The PDK used here is IHP SG13G2 with a modified .lib file: the timing, capacitance and power values were changed, while the .lef, .gds and wire RC files are unchanged. All results below are for the modified .lib, and differ from what the original PDK gives.

==> config.mk <==
export PLATFORM = ihp-sg13g2
export DESIGN_NAME = neighbor_reward_top
export DESIGN_NICKNAME = d
export VERILOG_FILES = /design/src/rtl/neighbor_reward_pkg.sv /design/src/rtl/neighbor_reward_calc.sv /design/src/rtl/neighbor_reward_top.sv
export SDC_FILE = /design/constraint.sdc
export NUM_CORES = 1
export LEC_CHECK = 0
export BUFFER_PORTS_ARGS = -buffer_cell sg13g2_buf_4
export CAP_MARGIN = 20
export CORE_MARGIN = 18
export CORE_UTILIZATION = 37
export CTS_CLUSTER_SIZE = 8
export DETAILED_ROUTE_END_ITERATION = 16
export LIB_FILES = /design/modified/sg13g2_stdcell_typ_1p20V_25C.lib
export PLACE_DENSITY_LB_ADDON = 0.25
export SKIP_CTS_REPAIR_TIMING = 1
export SYNTH_ARGS = -nofsm -noshare
export SYNTH_HDL_FRONTEND = slang
export SYNTH_SLANG_ARGS = --single-unit
export TNS_END_PERCENT = 1
==> constraint.sdc <==
create_clock -name clock -period 4.4 [get_ports clock]
set_input_delay 0.44 -clock clock [delete_from_list [all_inputs] [get_ports clock]]
set_output_delay 0.44 -clock clock [all_outputs]
set_load 0.05 [all_outputs]
==> src/rtl/neighbor_reward_pkg.sv <==
// Shared types and RAM map for the neighbor-table / reward engine.
package neighbor_reward_pkg;

  // Controller states
  typedef enum logic [2:0] {
    StIdle,
    StRdHdr,
    StSearch,
    StUpdate,
    StInsert,
    StSkip,
    StCalc,
    StDone
  } state_e;

  // Fixed header words at the bottom of the RAM
  localparam int unsigned OwnIdAddr  = 0;
  localparam int unsigned OwnClAddr  = 1;
  localparam int unsigned NbrCntAddr = 2;

  // Word offsets inside a 4-word neighbor entry
  localparam int unsigned OffId      = 0;
  localparam int unsigned OffBattery = 1;
  localparam int unsigned OffValue   = 2;
  localparam int unsigned OffCluster = 3;

  // Q1.15 battery to Q8.8 alignment
  localparam int unsigned BattShift = 7;

endpackage

==> src/rtl/neighbor_reward_calc.sv <==
// Combinational reward datapath: base = value + (battery >> 7), halved for a foreign cluster.
// Build option: define REWARD_SAT_EN to clamp an overflowing base to all-ones instead of wrapping.
module reward_calc
  import neighbor_reward_pkg::*;
#(
  parameter int unsigned Width = 16
) (
  input  logic [Width-1:0] value_i,
  input  logic [Width-1:0] battery_i,
  input  logic             same_cluster_i,
  output logic [Width-1:0] reward_o
);

`ifdef REWARD_SAT_EN
  logic [Width:0]   sum;
`else
  logic [Width-1:0] sum;
`endif
  logic [Width-1:0] base;

  // Base sum, optional clamp on carry, then cluster halving
  always_comb begin
`ifdef REWARD_SAT_EN
    sum  = {1'b0, value_i} + {1'b0, (battery_i >> BattShift)};
    base = sum[Width] ? '1 : sum[Width-1:0];
`else
    sum  = value_i + (battery_i >> BattShift);
    base = sum;
`endif
    reward_o = same_cluster_i ? base : (base >> 1);
  end

endmodule

==> src/rtl/neighbor_reward_top.sv <==
// Neighbor-table and reward engine. Latches a packet header on en, searches the RAM-resident
// neighbor table, updates or inserts the sender, then produces a Q8.8 reward with a done pulse.
// Build option: REWARD_SAT_EN (see reward_calc).
module neighbor_reward_top
  import neighbor_reward_pkg::*;
#(
  parameter int unsigned            WORD_WIDTH = 16,
  parameter int unsigned            ADDR_WIDTH = 11,
  parameter int unsigned            MAX_NBR    = 16,
  parameter logic [ADDR_WIDTH-1:0]  TABLE_BASE = 11'h010
) (
  input  logic                  clock,
  input  logic                  nrst,
  input  logic                  en,
  output logic [ADDR_WIDTH-1:0] address,
  output logic                  wr_en,
  output logic [WORD_WIDTH-1:0] mem_data_in,
  input  logic [WORD_WIDTH-1:0] mem_data_out,
  input  logic [WORD_WIDTH-1:0] fsourceID,
  input  logic [WORD_WIDTH-1:0] fbatteryStat,
  input  logic [WORD_WIDTH-1:0] fValue,
  input  logic [WORD_WIDTH-1:0] fclusterID,
  input  logic [WORD_WIDTH-1:0] fdestinationID,
  output logic [WORD_WIDTH-1:0] reward_out,
  output logic                  done_reward
);

  // Wide enough to hold MAX_NBR + 1 (search runs one index ahead of the compare)
  localparam int unsigned IdxW = $clog2(MAX_NBR + 1) + 1;

  state_e                state_q, state_d;
  logic [2:0]            step_q, step_d;
  logic [IdxW-1:0]       idx_q, idx_d;
  logic [IdxW-1:0]       match_q, match_d;
  logic [WORD_WIDTH-1:0] own_id_q, own_id_d;
  logic [WORD_WIDTH-1:0] own_cl_q, own_cl_d;
  logic [WORD_WIDTH-1:0] n_q, n_d;
  logic [ADDR_WIDTH-1:0] address_q, address_d;
  logic                  wr_en_q, wr_en_d;
  logic [WORD_WIDTH-1:0] wdata_q, wdata_d;
  logic [WORD_WIDTH-1:0] reward_q, reward_d;
  logic                  done_q, done_d;

  logic                  lat_load;
  logic [WORD_WIDTH-1:0] src_q, batt_q, val_q, cl_q, dst_q;

  logic [IdxW-1:0]       k;
  logic [IdxW-1:0]       ins_idx;
  logic                  end_of_list;
  logic [WORD_WIDTH-1:0] calc_reward;

  function automatic logic [ADDR_WIDTH-1:0] entry_addr(input logic [IdxW-1:0] i,
                                                       input int unsigned off);
    return TABLE_BASE + ADDR_WIDTH'({i, 2'b00}) + ADDR_WIDTH'(off);
  endfunction

  // Entry whose ID word is on mem_data_out during a search compare cycle
  assign k           = idx_q - IdxW'(1);
  assign ins_idx     = IdxW'(n_q);
  assign end_of_list = (WORD_WIDTH'(k) >= n_q) || (k >= IdxW'(MAX_NBR));

  reward_calc #(
    .Width (WORD_WIDTH)
  ) u_reward_calc (
    .value_i        (val_q),
    .battery_i      (batt_q),
    .same_cluster_i (cl_q == own_cl_q),
    .reward_o       (calc_reward)
  );

  // Packet header capture on the accepted start request
  always_ff @(posedge clock or posedge nrst) begin
    if (nrst) begin
      src_q  <= '0;
      batt_q <= '0;
      val_q  <= '0;
      cl_q   <= '0;
      dst_q  <= '0;
    end else if (lat_load) begin
      src_q  <= fsourceID;
      batt_q <= fbatteryStat;
      val_q  <= fValue;
      cl_q   <= fclusterID;
      dst_q  <= fdestinationID;
    end
  end

  // Controller and registered RAM/result outputs
  always_ff @(posedge clock or posedge nrst) begin
    if (nrst) begin
      state_q   <= StIdle;
      step_q    <= '0;
      idx_q     <= '0;
      match_q   <= '0;
      own_id_q  <= '0;
      own_cl_q  <= '0;
      n_q       <= '0;
      address_q <= '0;
      wr_en_q   <= 1'b0;
      wdata_q   <= '0;
      reward_q  <= '0;
      done_q    <= 1'b0;
    end else begin
      state_q   <= state_d;
      step_q    <= step_d;
      idx_q     <= idx_d;
      match_q   <= match_d;
      own_id_q  <= own_id_d;
      own_cl_q  <= own_cl_d;
      n_q       <= n_d;
      address_q <= address_d;
      wr_en_q   <= wr_en_d;
      wdata_q   <= wdata_d;
      reward_q  <= reward_d;
      done_q    <= done_d;
    end
  end

  // Next-state logic. Reads return two cycles after address_d is set, so the header and
  // the table walk are pipelined one issue ahead of the compare.
  always_comb begin
    state_d   = state_q;
    step_d    = step_q;
    idx_d     = idx_q;
    match_d   = match_q;
    own_id_d  = own_id_q;
    own_cl_d  = own_cl_q;
    n_d       = n_q;
    address_d = address_q;
    wr_en_d   = 1'b0;
    wdata_d   = wdata_q;
    reward_d  = reward_q;
    done_d    = 1'b0;
    lat_load  = 1'b0;

    unique case (state_q)
      StIdle: begin
        if (en) begin
          lat_load  = 1'b1;
          address_d = ADDR_WIDTH'(OwnIdAddr);
          step_d    = '0;
          state_d   = StRdHdr;
        end
      end

      StRdHdr: begin
        step_d = step_q + 3'd1;
        unique case (step_q)
          3'd0: address_d = ADDR_WIDTH'(OwnClAddr);
          3'd1: begin
            address_d = ADDR_WIDTH'(NbrCntAddr);
            own_id_d  = mem_data_out;
          end
          3'd2: begin
            // Speculative read of entry 0 ID; harmless if the table is empty
            address_d = entry_addr('0, OffId);
            own_cl_d  = mem_data_out;
          end
          default: begin
            n_d    = mem_data_out;
            idx_d  = IdxW'(1);
            step_d = '0;
            if ((dst_q == own_id_q) || (dst_q == '1)) begin
              state_d = StSearch;
            end else begin
              state_d = StCalc;
            end
          end
        endcase
      end

      StSearch: begin
        if (step_q[0]) begin
          step_d = '0;
        end else if (end_of_list) begin
          step_d  = '0;
          state_d = (n_q < WORD_WIDTH'(MAX_NBR)) ? StInsert : StSkip;
        end else if (mem_data_out == src_q) begin
          match_d = k;
          step_d  = '0;
          state_d = StUpdate;
        end else begin
          address_d = entry_addr(idx_q, OffId);
          idx_d     = idx_q + IdxW'(1);
          step_d    = 3'd1;
        end
      end

      StUpdate: begin
        wr_en_d = 1'b1;
        step_d  = step_q + 3'd1;
        unique case (step_q)
          3'd0: begin
            address_d = entry_addr(match_q, OffBattery);
            wdata_d   = batt_q;
          end
          3'd1: begin
            address_d = entry_addr(match_q, OffValue);
            wdata_d   = val_q;
          end
          default: begin
            address_d = entry_addr(match_q, OffCluster);
            wdata_d   = cl_q;
            state_d   = StCalc;
          end
        endcase
      end

      StInsert: begin
        wr_en_d = 1'b1;
        step_d  = step_q + 3'd1;
        unique case (step_q)
          3'd0: begin
            address_d = entry_addr(ins_idx, OffId);
            wdata_d   = src_q;
          end
          3'd1: begin
            address_d = entry_addr(ins_idx, OffBattery);
            wdata_d   = batt_q;
          end
          3'd2: begin
            address_d = entry_addr(ins_idx, OffValue);
            wdata_d   = val_q;
          end
          3'd3: begin
            address_d = entry_addr(ins_idx, OffCluster);
            wdata_d   = cl_q;
          end
          default: begin
            address_d = ADDR_WIDTH'(NbrCntAddr);
            wdata_d   = n_q + WORD_WIDTH'(1);
            state_d   = StCalc;
          end
        endcase
      end

      StSkip: state_d = StCalc;

      StCalc: begin
        reward_d = calc_reward;
        done_d   = 1'b1;
        state_d  = StDone;
      end

      StDone: state_d = StIdle;

      default: state_d = StIdle;
    endcase
  end

  assign address     = address_q;
  assign wr_en       = wr_en_q;
  assign mem_data_in = wdata_q;
  assign reward_out  = reward_q;
  assign done_reward = done_q;

endmodule

==> ihp-sg13g2_excerpts/config.mk <==
# Some lines of ihp-sg13g2/config.mk
# A value set with ?= is a default, which the design's own settings replace.
export DONT_USE_CELLS += \
sg13g2_lgcp_1 \
sg13g2_sighold \
sg13g2_slgcp_1 \
sg13g2_dfrbp_2
export IO_PLACER_V ?= Metal2
export IO_PLACER_H ?= Metal3
export MIN_ROUTING_LAYER    ?= Metal2
export MAX_ROUTING_LAYER    ?= Metal5
==> ihp-sg13g2_excerpts/tech.lef <==
# Some lines of ihp-sg13g2/lef/sg13g2_tech.lef
LAYER Metal2
  TYPE ROUTING ;
  DIRECTION VERTICAL ;
  PITCH 0.48 ;
  WIDTH 0.20 ;
END Metal2
LAYER Metal3
  TYPE ROUTING ;
  DIRECTION HORIZONTAL ;
  PITCH 0.42 ;
  WIDTH 0.20 ;
END Metal3
LAYER Metal4
  TYPE ROUTING ;
  DIRECTION VERTICAL ;
  PITCH 0.48 ;
  WIDTH 0.20 ;
END Metal4
LAYER Metal5
  TYPE ROUTING ;
  DIRECTION HORIZONTAL ;
  PITCH 0.42 ;
  WIDTH 0.20 ;
END Metal5
# Some lines of ihp-sg13g2/lef/sg13g2_stdcell.lef
SITE CoreSite
  CLASS CORE ;
  SIZE 0.48 BY 3.78 ;
END CoreSite
==> ihp-sg13g2_excerpts/setRC.tcl <==
# Some lines of ihp-sg13g2/setRC.tcl
# kohm/um and pF/um, for estimates until the routed wires are extracted.
set_layer_rc -layer Metal2 -resistance 2.53519E-03 -capacitance 1.69121E-04
set_layer_rc -layer Metal3 -resistance 1.54329E-03 -capacitance 1.82832E-04
set_layer_rc -layer Metal4 -resistance 6.31424E-04 -capacitance 1.66454E-04
set_layer_rc -layer Metal5 -resistance 6.84051E-04 -capacitance 8.57431E-05
set_wire_rc -signal -resistance 2.07259E-03 -capacitance 1.73072E-04
set_wire_rc -clock -resistance 2.48603E-03 -capacitance 1.44812E-04
==> ihp-sg13g2_excerpts/modified/cells.lib <==
/* Modified .lib (not the original IHP SG13G2 values) */
/* Excerpt of the modified library that the flow read. Cells: for some kinds of gate, the type with
   the most total area after synthesis of the first run. Some cells of the worst setup path after
   layout of the first run are included. Delay tables are given for some arcs of that path, cut to
   the rows and columns near its slews and loads. Of an arc's conditions, only those that set its
   delay on the path are kept. The other tables are samples, cut to their first index points.
   Everything else is left out. */
/* /design/modified/sg13g2_stdcell_typ_1p20V_25C.lib (modified) */
library (sg13g2_stdcell_typ_1p20V_25C) {
  delay_model : table_lookup;
  capacitive_load_unit (1,pf);
  leakage_power_unit : "1pW";
  time_unit : "1ns";
  voltage_unit : "1V";
  input_threshold_pct_fall : 50;
  input_threshold_pct_rise : 50;
  nom_voltage : 1.2;
  output_threshold_pct_fall : 50;
  output_threshold_pct_rise : 50;
  slew_lower_threshold_pct_fall : 20;
  slew_lower_threshold_pct_rise : 20;
  slew_upper_threshold_pct_fall : 80;
  slew_upper_threshold_pct_rise : 80;
  power_lut_template (POWER_7x7ds1) {
    variable_1 : input_transition_time;
    variable_2 : total_output_net_capacitance;
  }
  lu_table_template (TIMING_DELAY_7x7ds1) {
    variable_1 : input_net_transition;
    variable_2 : total_output_net_capacitance;
  }
  power_lut_template (passive_POWER_7x1ds1) {
    variable_1 : input_transition_time;
  }
  cell (sg13g2_a21oi_1) {
    area : 9.072;
    cell_leakage_power : 117.911;
    pin (Y) {
      direction : "output";
      function : "!((A1*A2)+B1)";
      max_capacitance : 0.3;
      timing () {
        related_pin : "A1";
        timing_sense : negative_unate;
        timing_type : combinational;
        cell_rise (TIMING_DELAY_7x7ds1) {
          index_1 ("0.0186, 0.0966, 0.174");
          index_2 ("0.001, 0.0234, 0.039");
          values ( \
            "0.0318989, 0.121518, 0.18274", \
            "0.0494005, 0.14359, 0.205101", \
            "0.0589809, 0.162147, 0.224441" \
          );
        }
      }
    }
    pin (A1) {
      direction : "input";
      capacitance : 0.00340573;
    }
    pin (A2) {
      direction : "input";
      capacitance : 0.00344592;
    }
    pin (B1) {
      direction : "input";
      capacitance : 0.00325247;
    }
  }
  cell (sg13g2_and2_1) {
    area : 9.072;
    cell_leakage_power : 166.508;
    pin (X) {
      direction : "output";
      function : "(A*B)";
      max_capacitance : 0.3;
      timing () {
        related_pin : "A";
        timing_sense : positive_unate;
        timing_type : combinational;
        cell_rise (TIMING_DELAY_7x7ds1) {
          index_1 ("0.0186, 0.0966, 0.174");
          index_2 ("0.001, 0.0234");
          values ( \
            "0.0457453, 0.0932066", \
            "0.0679562, 0.116089", \
            "0.0825316, 0.131235" \
          );
        }
      }
    }
    pin (A) {
      direction : "input";
      capacitance : 0.00246628;
    }
    pin (B) {
      direction : "input";
      capacitance : 0.00246004;
    }
  }
  cell (sg13g2_buf_1) {
    area : 7.2576;
    cell_leakage_power : 148.928;
    pin (X) {
      direction : "output";
      function : "A";
      max_capacitance : 0.3;
      timing () {
        related_pin : "A";
        timing_sense : positive_unate;
        timing_type : combinational;
        cell_rise (TIMING_DELAY_7x7ds1) {
          index_1 ("0.6408, 1.263");
          index_2 ("0.039, 0.0648");
          values ( \
            "0.178191, 0.221819", \
            "0.218504, 0.261783" \
          );
        }
      }
    }
    pin (A) {
      direction : "input";
      capacitance : 0.00181071;
    }
  }
  cell (sg13g2_dfrbpq_1) {
    area : 48.9888;
    cell_leakage_power : 515.621;
    pin (Q) {
      direction : "output";
      function : "IQ";
      max_capacitance : 0.3;
      timing () {
        related_pin : "CLK";
        timing_sense : non_unate;
        timing_type : rising_edge;
        cell_fall (TIMING_DELAY_7x7ds1) {
          index_1 ("0.0186, 0.0966");
          index_2 ("0.001, 0.0234, 0.039");
          values ( \
            "0.118799, 0.161021, 0.187673", \
            "0.147758, 0.190077, 0.216834" \
          );
        }
      }
    }
    pin (CLK) {
      direction : "input";
      capacitance : 0.00293586;
      internal_power () {
        rise_power (passive_POWER_7x1ds1) {
          index_1 ("0.0186, 0.0966");
          values ( \
            "0.0079537, 0.00767556" \
          );
        }
      }
    }
    pin (D) {
      direction : "input";
      capacitance : 0.0015048;
    }
    pin (RESET_B) {
      direction : "input";
      capacitance : 0.00539186;
    }
    ff (IQ,IQN) {
      clear : "RESET_B'";
      clocked_on : "CLK";
      next_state : "D";
    }
  }
  cell (sg13g2_inv_1) {
    area : 5.4432;
    cell_leakage_power : 85.0543;
    pin (Y) {
      direction : "output";
      function : "!(A)";
      max_capacitance : 0.3;
      timing () {
        related_pin : "A";
        timing_sense : negative_unate;
        timing_type : combinational;
        cell_rise (TIMING_DELAY_7x7ds1) {
          index_1 ("0.0186, 0.0966");
          index_2 ("0.0234, 0.039");
          values ( \
            "0.0789541, 0.119167", \
            "0.118462, 0.160278" \
          );
        }
      }
    }
    pin (A) {
      direction : "input";
      capacitance : 0.00275275;
    }
  }
  cell (sg13g2_mux2_1) {
    area : 18.144;
    cell_leakage_power : 189.681;
    pin (X) {
      direction : "output";
      function : "(!S*A0)+(S*A1)";
      max_capacitance : 0.3;
      timing () {
        related_pin : "S";
        timing_sense : negative_unate;
        timing_type : combinational;
        when : "(A0 * !A1)";
        cell_fall (TIMING_DELAY_7x7ds1) {
          index_1 ("0.0966, 0.174");
          index_2 ("0.001, 0.0234");
          values ( \
            "0.132434, 0.183258", \
            "0.148815, 0.199548" \
          );
        }
      }
      internal_power () {
        related_pin : "S";
        rise_power (POWER_7x7ds1) {
          index_1 ("0.0186, 0.0966");
          index_2 ("0.001, 0.0234");
          values ( \
            "0.0111644, 0.0116326", \
            "0.0110521, 0.0114965" \
          );
        }
      }
    }
    pin (A0) {
      direction : "input";
      capacitance : 0.00314202;
    }
    pin (A1) {
      direction : "input";
      capacitance : 0.00325961;
    }
    pin (S) {
      direction : "input";
      capacitance : 0.00570685;
    }
  }
  cell (sg13g2_nand2_1) {
    area : 7.2576;
    cell_leakage_power : 91.8075;
    pin (Y) {
      direction : "output";
      function : "!(A*B)";
      max_capacitance : 0.3;
      timing () {
        related_pin : "B";
        timing_sense : negative_unate;
        timing_type : combinational;
        cell_fall (TIMING_DELAY_7x7ds1) {
          index_1 ("0.0966, 0.174, 0.3294");
          index_2 ("0.001, 0.0234");
          values ( \
            "0.0405922, 0.112241", \
            "0.0503004, 0.133524", \
            "0.0627865, 0.168358" \
          );
        }
      }
    }
    pin (A) {
      direction : "input";
      capacitance : 0.0024819;
    }
    pin (B) {
      direction : "input";
      capacitance : 0.00256118;
    }
  }
  cell (sg13g2_nor2_1) {
    area : 7.2576;
    cell_leakage_power : 85.4112;
    pin (Y) {
      direction : "output";
      function : "!(A+B)";
      max_capacitance : 0.3;
    }
    pin (A) {
      direction : "input";
      capacitance : 0.00340556;
    }
    pin (B) {
      direction : "input";
      capacitance : 0.00326935;
    }
  }
  cell (sg13g2_nor4_1) {
    area : 10.8864;
    pin (Y) {
      direction : "output";
      function : "!(A+B+C+D)";
      max_capacitance : 0.3;
      timing () {
        related_pin : "C";
        timing_sense : negative_unate;
        timing_type : combinational;
        cell_rise (TIMING_DELAY_7x7ds1) {
          index_1 ("0.0186, 0.0966");
          index_2 ("0.039, 0.0648");
          values ( \
            "0.498553, 0.773975", \
            "0.522644, 0.798758" \
          );
        }
      }
    }
    pin (A) {
      direction : "input";
      capacitance : 0.00334516;
    }
    pin (B) {
      direction : "input";
      capacitance : 0.00336336;
    }
    pin (C) {
      direction : "input";
      capacitance : 0.00332901;
    }
    pin (D) {
      direction : "input";
      capacitance : 0.0031725;
    }
  }
  cell (sg13g2_o21ai_1) {
    area : 9.072;
    cell_leakage_power : 144.37;
    pin (Y) {
      direction : "output";
      function : "!((A1+A2)*B1)";
      max_capacitance : 0.3;
      timing () {
        related_pin : "A1";
        timing_sense : negative_unate;
        timing_type : combinational;
        cell_rise (TIMING_DELAY_7x7ds1) {
          index_1 ("0.0186, 0.0966, 0.174");
          index_2 ("0.001, 0.0234, 0.039");
          values ( \
            "0.0574837, 0.192319, 0.284646", \
            "0.0819995, 0.220188, 0.312758", \
            "0.0979402, 0.244038, 0.336947" \
          );
        }
      }
    }
    pin (A1) {
      direction : "input";
      capacitance : 0.00262981;
    }
    pin (A2) {
      direction : "input";
      capacitance : 0.00260567;
    }
    pin (B1) {
      direction : "input";
      capacitance : 0.00250351;
    }
  }
  cell (sg13g2_or2_1) {
    area : 9.072;
    cell_leakage_power : 132.129;
    pin (X) {
      direction : "output";
      function : "(A+B)";
      max_capacitance : 0.3;
      timing () {
        related_pin : "A";
        timing_sense : positive_unate;
        timing_type : combinational;
        cell_rise (TIMING_DELAY_7x7ds1) {
          index_1 ("0.0186, 0.0966");
          index_2 ("0.001, 0.0234, 0.039");
          values ( \
            "0.0360747, 0.0782982, 0.106095", \
            "0.0598595, 0.102418, 0.130249" \
          );
        }
      }
    }
    pin (A) {
      direction : "input";
      capacitance : 0.001975;
    }
    pin (B) {
      direction : "input";
      capacitance : 0.0018377;
    }
  }
  cell (sg13g2_tielo) {
    area : 7.2576;
    cell_leakage_power : 57.2695;
    pin (L_LO) {
      direction : "output";
      function : "0";
    }
  }
  cell (sg13g2_xnor2_1) {
    area : 14.5152;
    cell_leakage_power : 148.023;
    pin (Y) {
      direction : "output";
      function : "!(A^B)";
      max_capacitance : 0.3;
      timing () {
        related_pin : "A";
        timing_sense : non_unate;
        timing_type : combinational;
        cell_rise (TIMING_DELAY_7x7ds1) {
          index_1 ("0.0186, 0.0966, 0.174");
          index_2 ("0.001, 0.0234, 0.039");
          values ( \
            "0.0348135, 0.119306, 0.176862", \
            "0.0524402, 0.139893, 0.197683", \
            "0.0633902, 0.157675, 0.215964" \
          );
        }
      }
      internal_power () {
        related_pin : "B";
        rise_power (POWER_7x7ds1) {
          index_1 ("0.0186, 0.0966, 0.174");
          index_2 ("0.001, 0.0234, 0.039");
          values ( \
            "0.00644327, 0.0064165, 0.00627032", \
            "0.00617015, 0.00629785, 0.00626682", \
            "0.00617467, 0.00630914, 0.0062646" \
          );
        }
      }
    }
    pin (A) {
      direction : "input";
      capacitance : 0.00646506;
    }
    pin (B) {
      direction : "input";
      capacitance : 0.00585156;
    }
  }
}
Results with the modified .lib:
Cells and area after synthesis of the first run, for the excerpt's cell types.
Instances and area: dfrbpq_1 (number 189, area of all instances 9258.9 um^2); mux2_1 (number 145, area of all instances 2630.9 um^2); xnor2_1 (number 64, area of all instances 929.0 um^2); nand2_1 (number 106, area of all instances 769.3 um^2); buf_1 (number 105, area of all instances 762.0 um^2); o21ai_1 (number 77, area of all instances 698.5 um^2); a21oi_1 (number 62, area of all instances 562.5 um^2); nor2_1 (number 69, area of all instances 500.8 um^2); nor4_1 (number 13, area of all instances 141.5 um^2); inv_1 (number 25, area of all instances 136.1 um^2); or2_1 (number 13, area of all instances 117.9 um^2); and2_1 (number 10, area of all instances 90.7 um^2); tielo (number 1, area of all instances 7.3 um^2); types not in the excerpt (23) (number 218, area of all instances 3024.2 um^2); all cells (number 1097, area of all instances 19629.6 um^2).

Worst setup path after layout of the first run, arc by arc. With extracted wires. A load is pins plus wire; the timer also models wire resistance, so a delay can differ from the table's value at that load.

Path type: register to register. Clock arrival at the launching flip-flop: 0.1956 ns.

Arc by arc: dfrbpq_1 (pins CLK -> Q, edges rise -> fall, input wire delay 0.0000 ns, slew at the input 0.0193 ns, fanout 5, output load 0.0174 pF, arc delay 0.1498 ns, output arrival 0.3454 ns); inv_1 (pins A -> Y, edges fall -> rise, input wire delay 0.0003 ns, slew at the input 0.0472 ns, fanout 7, output load 0.0278 pF, arc delay 0.1049 ns, output arrival 0.4506 ns); nand2_1 (pins B -> Y, edges rise -> fall, input wire delay 0.0004 ns, slew at the input 0.1111 ns, fanout 4, output load 0.0178 pF, arc delay 0.0975 ns, output arrival 0.5485 ns); nor4_1 (pins C -> Y, edges fall -> rise, input wire delay 0.0001 ns, slew at the input 0.0831 ns, fanout 6, output load 0.0576 pF, arc delay 0.7156 ns, output arrival 1.2642 ns); buf_1 (pins A -> X, edges rise -> rise, input wire delay 0.0022 ns, slew at the input 0.8949 ns, fanout 7, output load 0.0530 pF, arc delay 0.2179 ns, output arrival 1.4842 ns); mux2_1 (pins S -> X, edges rise -> fall, input wire delay 0.0009 ns, slew at the input 0.1365 ns, fanout 1, output load 0.0039 pF, arc delay 0.1475 ns, output arrival 1.6326 ns).

Data arrival time: 1.6327 ns. Data required time: 4.5049 ns. Path slack: 2.8722 ns.

Results with the modified .lib:
==> results.yml, run 1 <==
grt:
  grt_use_total_pct: 8.04
  overflow: 0
  grt_pass1_vias: 8635
  grt_pass1_wl_um: 63800
  grt_max_degree: 17
  antenna_found_initial: 0
clock_tree:
  htree_levels: 5
  cts_tree: "built"
  clk_pin_slew_ns: 0.02
  cts.sinks: 189
  cts_made_buffers: 49
  clockBufferDepth: 3
  root_buffer: "buf_8"
  worstSkewPairLatency_ns: 0.20
sta:
  fin_crit_ns: 1.53
  grt_setup_unrepaired: "false"
  max_freq_mhz: 655
  setup_viol: 0
  hold_viol: 0
  drv_fanout: 1
  fin_ws_ns: 2.87
  worstMarginPinSlew_ns: 0.895
  post-route-period-util_pct: 34.7
  fin_tns_setup_ns: 0
  slew_violations: 0
  slew_headroom_pct: 64.3
  finalClockSkew_ns: 0.00373
worst_setup_path:
  setup.worst_path.class: "reg2reg"
  r2r_cells: 5
  critPathMaxStageDelay_ns: 0.72
  arrival_ns: 1.63
  critPathLaunchType: "flop"
  timing.rr.end: "own_cl_q[9]"
  cp_slowest_cell: "nor4_1"
  regToRegStartpoint: "state_q[2]"
  worstPathMaxFanout: 7
  r2r_slack_ns: 2.87
  path_cells: "inv_1 > nand2_1 > nor4_1 > buf_1 > mux2_1"
  end_kind: "flop"
  worstPathRequired_ns: 4.50
floorplanning:
  dieWidth_um: 266
  core_um2: 52100
  io_pins: 144
  fp.dieH_um: 266
  start_util_pct: 37.6
  num_rows: 60
  dieArea_um2: 70900
  tapCellCount: 0
drt:
  drc: 0
  drt_iter0_drc: 461
  viasPerCell: 6.41
  final_antenna_net_count: 0
  dr_total_vias: 8102
  dr.pass1.iters: 5
  avgRoutedWirePerCell_um: 34.1
  wl_um: 43100
logic_synthesis:
  seq_area_frac_synth_pct: 47.2
  syn_inst: 1097
  yosys_warnings: 1
  ys_ff_latch: 189
  synth_cell_types: 36
  synth_area_um2: 19600
  syn_avg_cell_area_um2: 17.9
run_status:
  violations: "max-fanout violations"
  status: "complete, but fails checks"
worst_hold_path:
  hp-start: "reward_out[6]"
  holdPathEnd: "reward_out[6]"
  hp-class: "reg2reg"
  whs_path_depth: 2
cells_and_area:
  nFillCells: 3104
  final_nets: 1361
  area_growth_pct: 15.8
  multiInputGateArea_um2: 8930
  register_area_um2: 9260
  diodes: 0
  drive_gt1_share_pct: 16.2
  fin_cells: 1263
power:
  total_power_mw: 7.31
  power.leakage_nw: 2000
  powerDensity_nw_per_um2: 322
  ir_drop_mv: 5.68
placed_design:
  globalplace.congestion: 0.524
  dp_slack_ns: 2.81
  place_inst: 1211
  place_hpwl_um: 34900
  io_buffers: 141
flow_run:
  drv_cap: 0
==> cells in the mapped netlist <==
master	count	area share [%]
o21ai_1	77	3.6
a221oi_1	9	0.67
and2_1	10	0.46
nor4_2	2	0.22
and4_1	3	0.22
a21oi_1	62	2.9
buf_2	7	0.32
xnor2_1	64	4.7
a21oi_2	3	0.22
tielo	1	0.037
and3_1	6	0.39
nor2_2	3	0.17
nand3_1	33	1.5
or2_1	13	0.60
or3_1	1	0.065
nor2b_1	8	0.37
a21o_1	9	0.58
mux4_1	13	2.5
nand2b_1	10	0.46
or4_1	2	0.15
buf_16	1	0.23
mux2_1	145	13
nand4_1	20	1.1
nand2_1	106	3.9
nor4_1	13	0.72
nor3_2	2	0.17
buf_4	12	0.89
inv_1	25	0.69
nor3_1	19	0.88
nor2_1	69	2.6
dfrbpq_1	189	47
buf_8	10	1.2
a22oi_1	11	0.61
buf_1	105	3.9
xor2_1	32	2.4
inv_2	2	0.074
==> report_power, final <==
group	total (mW)	internal (mW)	switching [mW]
clock	1.32	0.792	0.521
sequential	3.12	2.48	0.643
combinational	2.87	1.37	1.51
total	7.31	4.64	2.67
==> per-stage QoR <==
step / cell area, µm² / utilization (%) / hold WS (ns)
global route: 22700 / 43.6 / 0.223
floorplan: 19600 / - / 0.206
global placement: 21200 / 40.6 / 0.205
detailed placement: 21200 / 40.6 / 0.208
CTS: 22700 / 43.6 / 0.212
finish: 22700 / 43.6 / 0.207
==> cells by family after synthesis <==
family / synth area share, %
simple gates: 14.0
buf+inv: 7.29
flops: 47.2
mux: 15.9
compound gates: 8.50
xor+xnor: 7.10
other cells: 0.0370
==> layer usage <==
metal | vias to the layer above | track usage, % | wire, µm
Metal2 | 3724 | 18.3 | 20900
Metal3 | 142 | 14.2 | 21300
Metal4 | 0 | 0 | 972
Metal5 | - | 0 | 0
Metal1 | 4236 | - | -
==> cells in the final DEF (no fill, tap or decap), types with 6 or more instances in the layout <==
master,n
dfrbpq_1,189
mux2_1,145
buf_4,144
buf_1,107
nand2_1,106
o21ai_1,77
nor2_1,69
xnor2_1,64
a21oi_1,62
nand3_1,33
buf_8,33
xor2_1,32
inv_1,25
nand4_1,20
nor3_1,19
buf_16,16
nor4_1,13
or2_1,13
mux4_1,13
a22oi_1,11
and2_1,10
nand2b_1,10
a221oi_1,9
a21o_1,9
nor2b_1,8
and3_1,6
==> final cells by class <==
cell class | instances | share of cell area [%]
flip-flops and latches | 189 | 40.7
multi-input cells | 745 | 39.3
repair buffers | 248 | 12.4
clock buffers | 52 | 6.81
inverters | 27 | 0.663
tie cells | 2 | 0.0639
==> worst max-delay path: cells and delay by family (launching register included) <==
kind	cells	cell delay (ns)
muxes	1	0.15
and+or+nand+nor	2	0.82
DFF	1	0.15
buffers and inverters	2	0.32
==> worst max path at each step <==
stage	startpoint	end	slack (ns)	cells after the start
2_1_floorplan	nrst	address[0]	0.76	1
3_3_place_gp	en	cl_q[14]	2.82	8
3_5_place_dp	en	cl_q[0]	2.81	8
4_1_cts	state_q[2]	own_id_q[15]	2.88	6
5_1_grt	state_q[2]	own_id_q[3]	2.73	6
6_report	state_q[2]	own_cl_q[9]	2.87	5
No activity file was read; power rests on OpenSTA's default activity.
==> run 2, diff against run 1 <==
==> constraint.sdc (replaced) <==
create_clock -name clock -period 1.5 [get_ports clock]
set_input_delay 0.15 -clock clock [delete_from_list [all_inputs] [get_ports clock]]
set_output_delay 0.15 -clock clock [all_outputs]
set_load 0.05 [all_outputs]
Results with the modified .lib:
==> run 2 against run 1 <==
The flow still finishes with violations (max-fanout violations). Clock skew up 0.00098 ns. Global-route usage about the same. Sequential share of layout area down 0.24 points. Utilization up 0.25 points. Hold slack worse by 0.12 ns. Routed wire length up 0.33%. First-iteration DRC count down 11%. Combinational power rose to 3.1 times the previous value. Critical path type unchanged.
==> results.yml, run 2 (synthesis gave the netlist of run 1 again) <==
grt:
  grt_pass1_wl_um: 64500
  grt_pass1_vias: 8818
  grt_use_total_pct: 8.07
  overflow: 0
  grt_max_degree: 17
  antenna_found_initial: 0
drt:
  avgRoutedWirePerCell_um: 33.8
  wl_um: 43200
  drt_iter0_drc: 409
  dr_total_vias: 8240
  final_antenna_net_count: 0
  metal2_length_um: 20700
  dr_wl_metal4_um: 793
  viasPerCell: 6.44
  dr.pass1.iters: 4
  wl_metal3_um: 21800
  drc: 0
power:
  switching_share_pct: 36.9
  seqPwrFrac_pct: 41.4
  power.leakage_nw: 2000
  p_clk_share_pct: 17.8
  powerDensity_nw_per_um2: 947
  intPower_mw: 13.6
  power.switching_mw: 8.00
  ir_drop_mv: 9.82
  p_comb_share_pct: 40.8
clock_tree:
  clk_pin_slew_ns: 0.02
  cts_made_buffers: 49
  clockBufferDepth: 3
  htree_levels: 5
  root_buffer: "buf_8"
  cts_tree: "built"
  worstSkewPairLatency_ns: 0.20
  cts.sinks: 189
cells_and_area:
  multiInputGateArea_um2: 8930
  final_nets: 1377
  area_growth_pct: 16.5
  drive_gt1_share_pct: 16.6
  nFillCells: 3107
  diodes: 0
  final_common_cell: "dfrbpq_1"
  post-route-util_pct: 43.8
  mostFrequentLayoutCells: "dfrbpq_1, mux2_1, buf_4, buf_1, nand2_1"
  register_area_um2: 9260
floorplanning:
  num_rows: 60
  start_util_pct: 37.6
  dieWidth_um: 266
  core_um2: 52100
  fp.dieH_um: 266
  io_pins: 144
  dieArea_um2: 70900
  tapCellCount: 0
placed_design:
  globalplace.congestion: 0.511
  place_hpwl_um: 35100
  io_buffers: 141
sta:
  post-route-period-util_pct: 86.4
  slew_headroom_pct: 88.2
  holdWs_ns: 0.0847
  slew_violations: 0
  max_freq_mhz: 772
  grt_setup_unrepaired: "false"
  fin_tns_setup_ns: 0
  worstMarginPinSlew_ns: 0.295
  drv_fanout: 1
  setup_viol: 0
  fin_crit_ns: 1.30
  hold_viol: 0
  finalClockSkew_ns: 0.00471
run_status:
  status: "complete, but fails checks"
  violations: "max-fanout violations"
worst_setup_path:
  setup.worst_path.class: "reg2reg"
  arrival_ns: 1.41
  critPathLaunchType: "flop"
  worstPathMaxFanout: 6
  cp_slowest_cell: "dfrbpq_1"
  path_cells: "nor2_1 > o21ai_1 > a221oi_1 > nand3_1 > nand4_1 > a221oi_1 > mux2_1 > nor3_1 > a21o_1"
  cpMostUsedCell: "a221oi_1"
  end_kind: "flop"
  worstPathRequired_ns: 1.61
  critPathMaxStageDelay_ns: 0.20
  r2r_slack_ns: 0.20
flow_run:
  drv_cap: 0
worst_hold_path:
  hp-class: "in2reg"
run 2: changes by cell type in the layout (fill, tap and decap cells not counted):
cell   before  now
buf_1     107  117
inv_4       0    1
buf_2       0    6
inv_1      25   24
run 2: path summary, 6_finish.rpt:
path                                  end              from  cells after the start
min reg2reg                 reward_out[5]     reward_out[5]                      2
max reg2reg                reward_out[10]         batt_q[8]                      9
max                        reward_out[10]         batt_q[8]                      9
min in group asynchronous       src_q[12]              nrst                      2
min                               n_q[11]  mem_data_out[11]                      3
max in group asynchronous        dst_q[2]              nrst                      6
run 2: routing by layer:
layer | global-route usage [%] | part of all wire [%] | vias up
Metal1 | - | - | 4257
Metal2 | 17.7 | 48 | 3839
Metal3 | 14.8 | 50 | 144
Metal4 | 0 | 1.8 | 0
Metal5 | 0 | 0 | -
run 2: metrics by stage:
stage	power [mW]	worst slack (ns)	cells	cell area, µm²
after global routing	23.0	0.0523	1279	22900
after detailed placement	17.8	0.208	1227	21300
after floorplan	15.4	0.408	1098	19600
after global placement	17.8	0.232	1227	21300
final	21.6	0.204	1279	22900
after CTS	21.7	0.213	1279	22900
run 2: worst max-delay path: cells and delay by family (launching register included):
kind / cells / cell delay, ns
AO/OA/AOI/OAI: 4 / 0.55
flip-flops: 1 / 0.20
multiplexers: 1 / 0.16
AND/OR/NAND/NOR: 4 / 0.31
run 2: power by group through the flow:
stage	Clock, mW	Combinational (mW)	Sequential [mW]
2_1_floorplan	0	6.78	8.64
3_3_place_gp	0	8.75	9.02
3_5_place_dp	0	8.79	9.03
4_1_cts	3.88	8.83	9.01
5_1_grt	4.09	9.70	9.25
6_report	3.85	8.84	8.96
run 2: cell type report:
cell class	count	area share, %
multi-input combinational	745	39.1
timing repair buffer	264	12.9
clock buffer	52	6.77
inverter	27	0.683
sequential	189	40.5
tie	2	0.0635
==> run 3, diff against run 2 <==
==> constraint.sdc (replaced) <==
create_clock -name clock -period 1.2 [get_ports clock]
set_input_delay 0.12 -clock clock [delete_from_list [all_inputs] [get_ports clock]]
set_output_delay 0.12 -clock clock [all_outputs]
set_load 0.05 [all_outputs]
Results with the modified .lib:
==> run 3 against run 2 <==
The flow still finishes with violations (max-fanout violations). Count of clock-buffer cells in the layout stayed put. Clock power is 24% higher. Via count is 3.6% higher.
==> results.yml, run 3 (synthesis gave the netlist of run 1 again) <==
run_status:
  status: "complete, but fails checks"
  violations: "max-fanout violations"
worst_setup_path:
  timing.rr.end: "reward_out[12]"
  r2r_slack_ns: 0.05
  crit_start: "cl_q[1]"
  r2r_cells: 11
  arrival_ns: 1.25
  regToRegStartpoint: "cl_q[1]"
  end_kind: "flop"
  worstPathRequired_ns: 1.30
  endpoint: "reward_out[12]"
  setup.worst_path.class: "reg2reg"
  critPathLaunchType: "flop"
  worstPathMaxFanout: 8
floorplanning:
  core_um2: 52100
  dieWidth_um: 266
  start_util_pct: 37.6
  num_rows: 60
  io_pins: 144
  tapCellCount: 0
  fp.dieH_um: 266
  dieArea_um2: 70900
grt:
  grt_pass1_wl_um: 66100
  grt_use_total_pct: 8.31
  overflow: 0
  antenna_found_initial: 0
  grt_pass1_vias: 9003
  grt_max_degree: 17
clock_tree:
  cts_made_buffers: 49
  root_buffer: "buf_8"
  cts_tree: "built"
  htree_levels: 5
  worstSkewPairLatency_ns: 0.20
  cts.sinks: 189
  clockBufferDepth: 3
  clk_pin_slew_ns: 0.02
cells_and_area:
  final_common_cell: "dfrbpq_1"
  nFillCells: 3089
  register_area_um2: 9260
  multiInputGateArea_um2: 8960
  drive_gt1_share_pct: 16.4
  diodes: 0
  final_nets: 1448
  mostFrequentLayoutCells: "dfrbpq_1, buf_1, mux2_1, buf_4, nand2_1"
  area_growth_pct: 19.3
sta:
  hold_viol: 0
  holdWs_ns: 0.0569
  slew_headroom_pct: 86.4
  setup_viol: 0
  max_freq_mhz: 873
  worstMarginPinSlew_ns: 0.341
  post-route-period-util_pct: 95.5
  fin_crit_ns: 1.15
  fin_tns_setup_ns: 0
  drv_fanout: 1
  slew_violations: 0
  finalClockSkew_ns: 0.00403
  grt_setup_unrepaired: "true"
placed_design:
  place_hpwl_um: 36600
  io_buffers: 141
  globalplace.congestion: 0.512
drt:
  dr.pass1.iters: 8
  dr_total_vias: 8533
  viasPerCell: 6.32
  drc: 0
  wl_um: 44400
  avgRoutedWirePerCell_um: 32.9
  final_antenna_net_count: 0
  drt_iter0_drc: 403
flow_run:
  drv_cap: 0
power:
  powerDensity_nw_per_um2: 1170
  power.leakage_nw: 1970
  total_power_mw: 27.3
  ir_drop_mv: 15.9
worst_hold_path:
  hp-class: "in2reg"
==> run 3: changes by cell type in the layout (fill, tap and decap cells not counted), sizes merged <==
cell  before  now
buf      316  387
==> run 3: worst min path at each step <==
stage / from / endpoint / slack (ns) / cells past startpoint
3_3_place_gp: reward_out[7] / reward_out[7] / 0.20 / 2
4_1_cts: fValue[5] / val_q[5] / 0.04 / 2
2_1_floorplan: mem_data_out[11] / n_q[11] / 0.19 / 2
5_1_grt: fdestinationID[5] / dst_q[5] / 0.03 / 2
3_5_place_dp: reward_out[4] / reward_out[4] / 0.21 / 2
6_report: mem_data_out[3] / n_q[3] / 0.06 / 3
==> run 3: layer usage <==
metal | part of all wire (%) | wire (µm) | up-vias | GRT usage, %
Metal1 | - | - | 4413 | -
Metal4 | 3.5 | 1560 | 7 | 0.298
Metal2 | 47 | 20900 | 3891 | 18.5
Metal3 | 49 | 21800 | 222 | 14.8
Metal5 | 0.099 | 44 | - | 0
==> run 3: critical path: stages (launching register included) <==
cell and delay (ns):
dfrbpq_1 0.16, xor2_1 0.08, nor4_1 0.15, nand4_1 0.13, buf_1 0.08, buf_1 0.08
buf_2 0.07, buf_2 0.07, or2_1 0.07, mux2_1 0.08, o21ai_1 0.03, o21ai_1 0.05
==> run 3: layout make-up <==
cell class	instances	area share [%]
Sequential cell	189	39.5
Inverter	27	0.666
Clock buffer	52	6.61
Timing Repair Buffer	335	14.8
Tie cell	2	0.0620
Multi-Input combinational cell	745	38.3
==> run 3: through the flow <==
stage	utilization (%)	setup WS (ns)	cell area (µm²)	instances
CTS	44.8	0.0238	23400	1346
finish	44.9	0.0540	23400	1350
floorplan	-	0.123	19600	1098
global route	44.9	-0.0118	23400	1350
global placement	41.8	0.0415	21800	1294
detailed placement	41.8	0.0239	21800	1294
==> run 3: report_power, final <==
group          total, mW  switching, mW  internal, mW
registers           10.7           1.63          9.06
logic               11.9           6.56          5.33
clock network       4.76           1.85          2.90
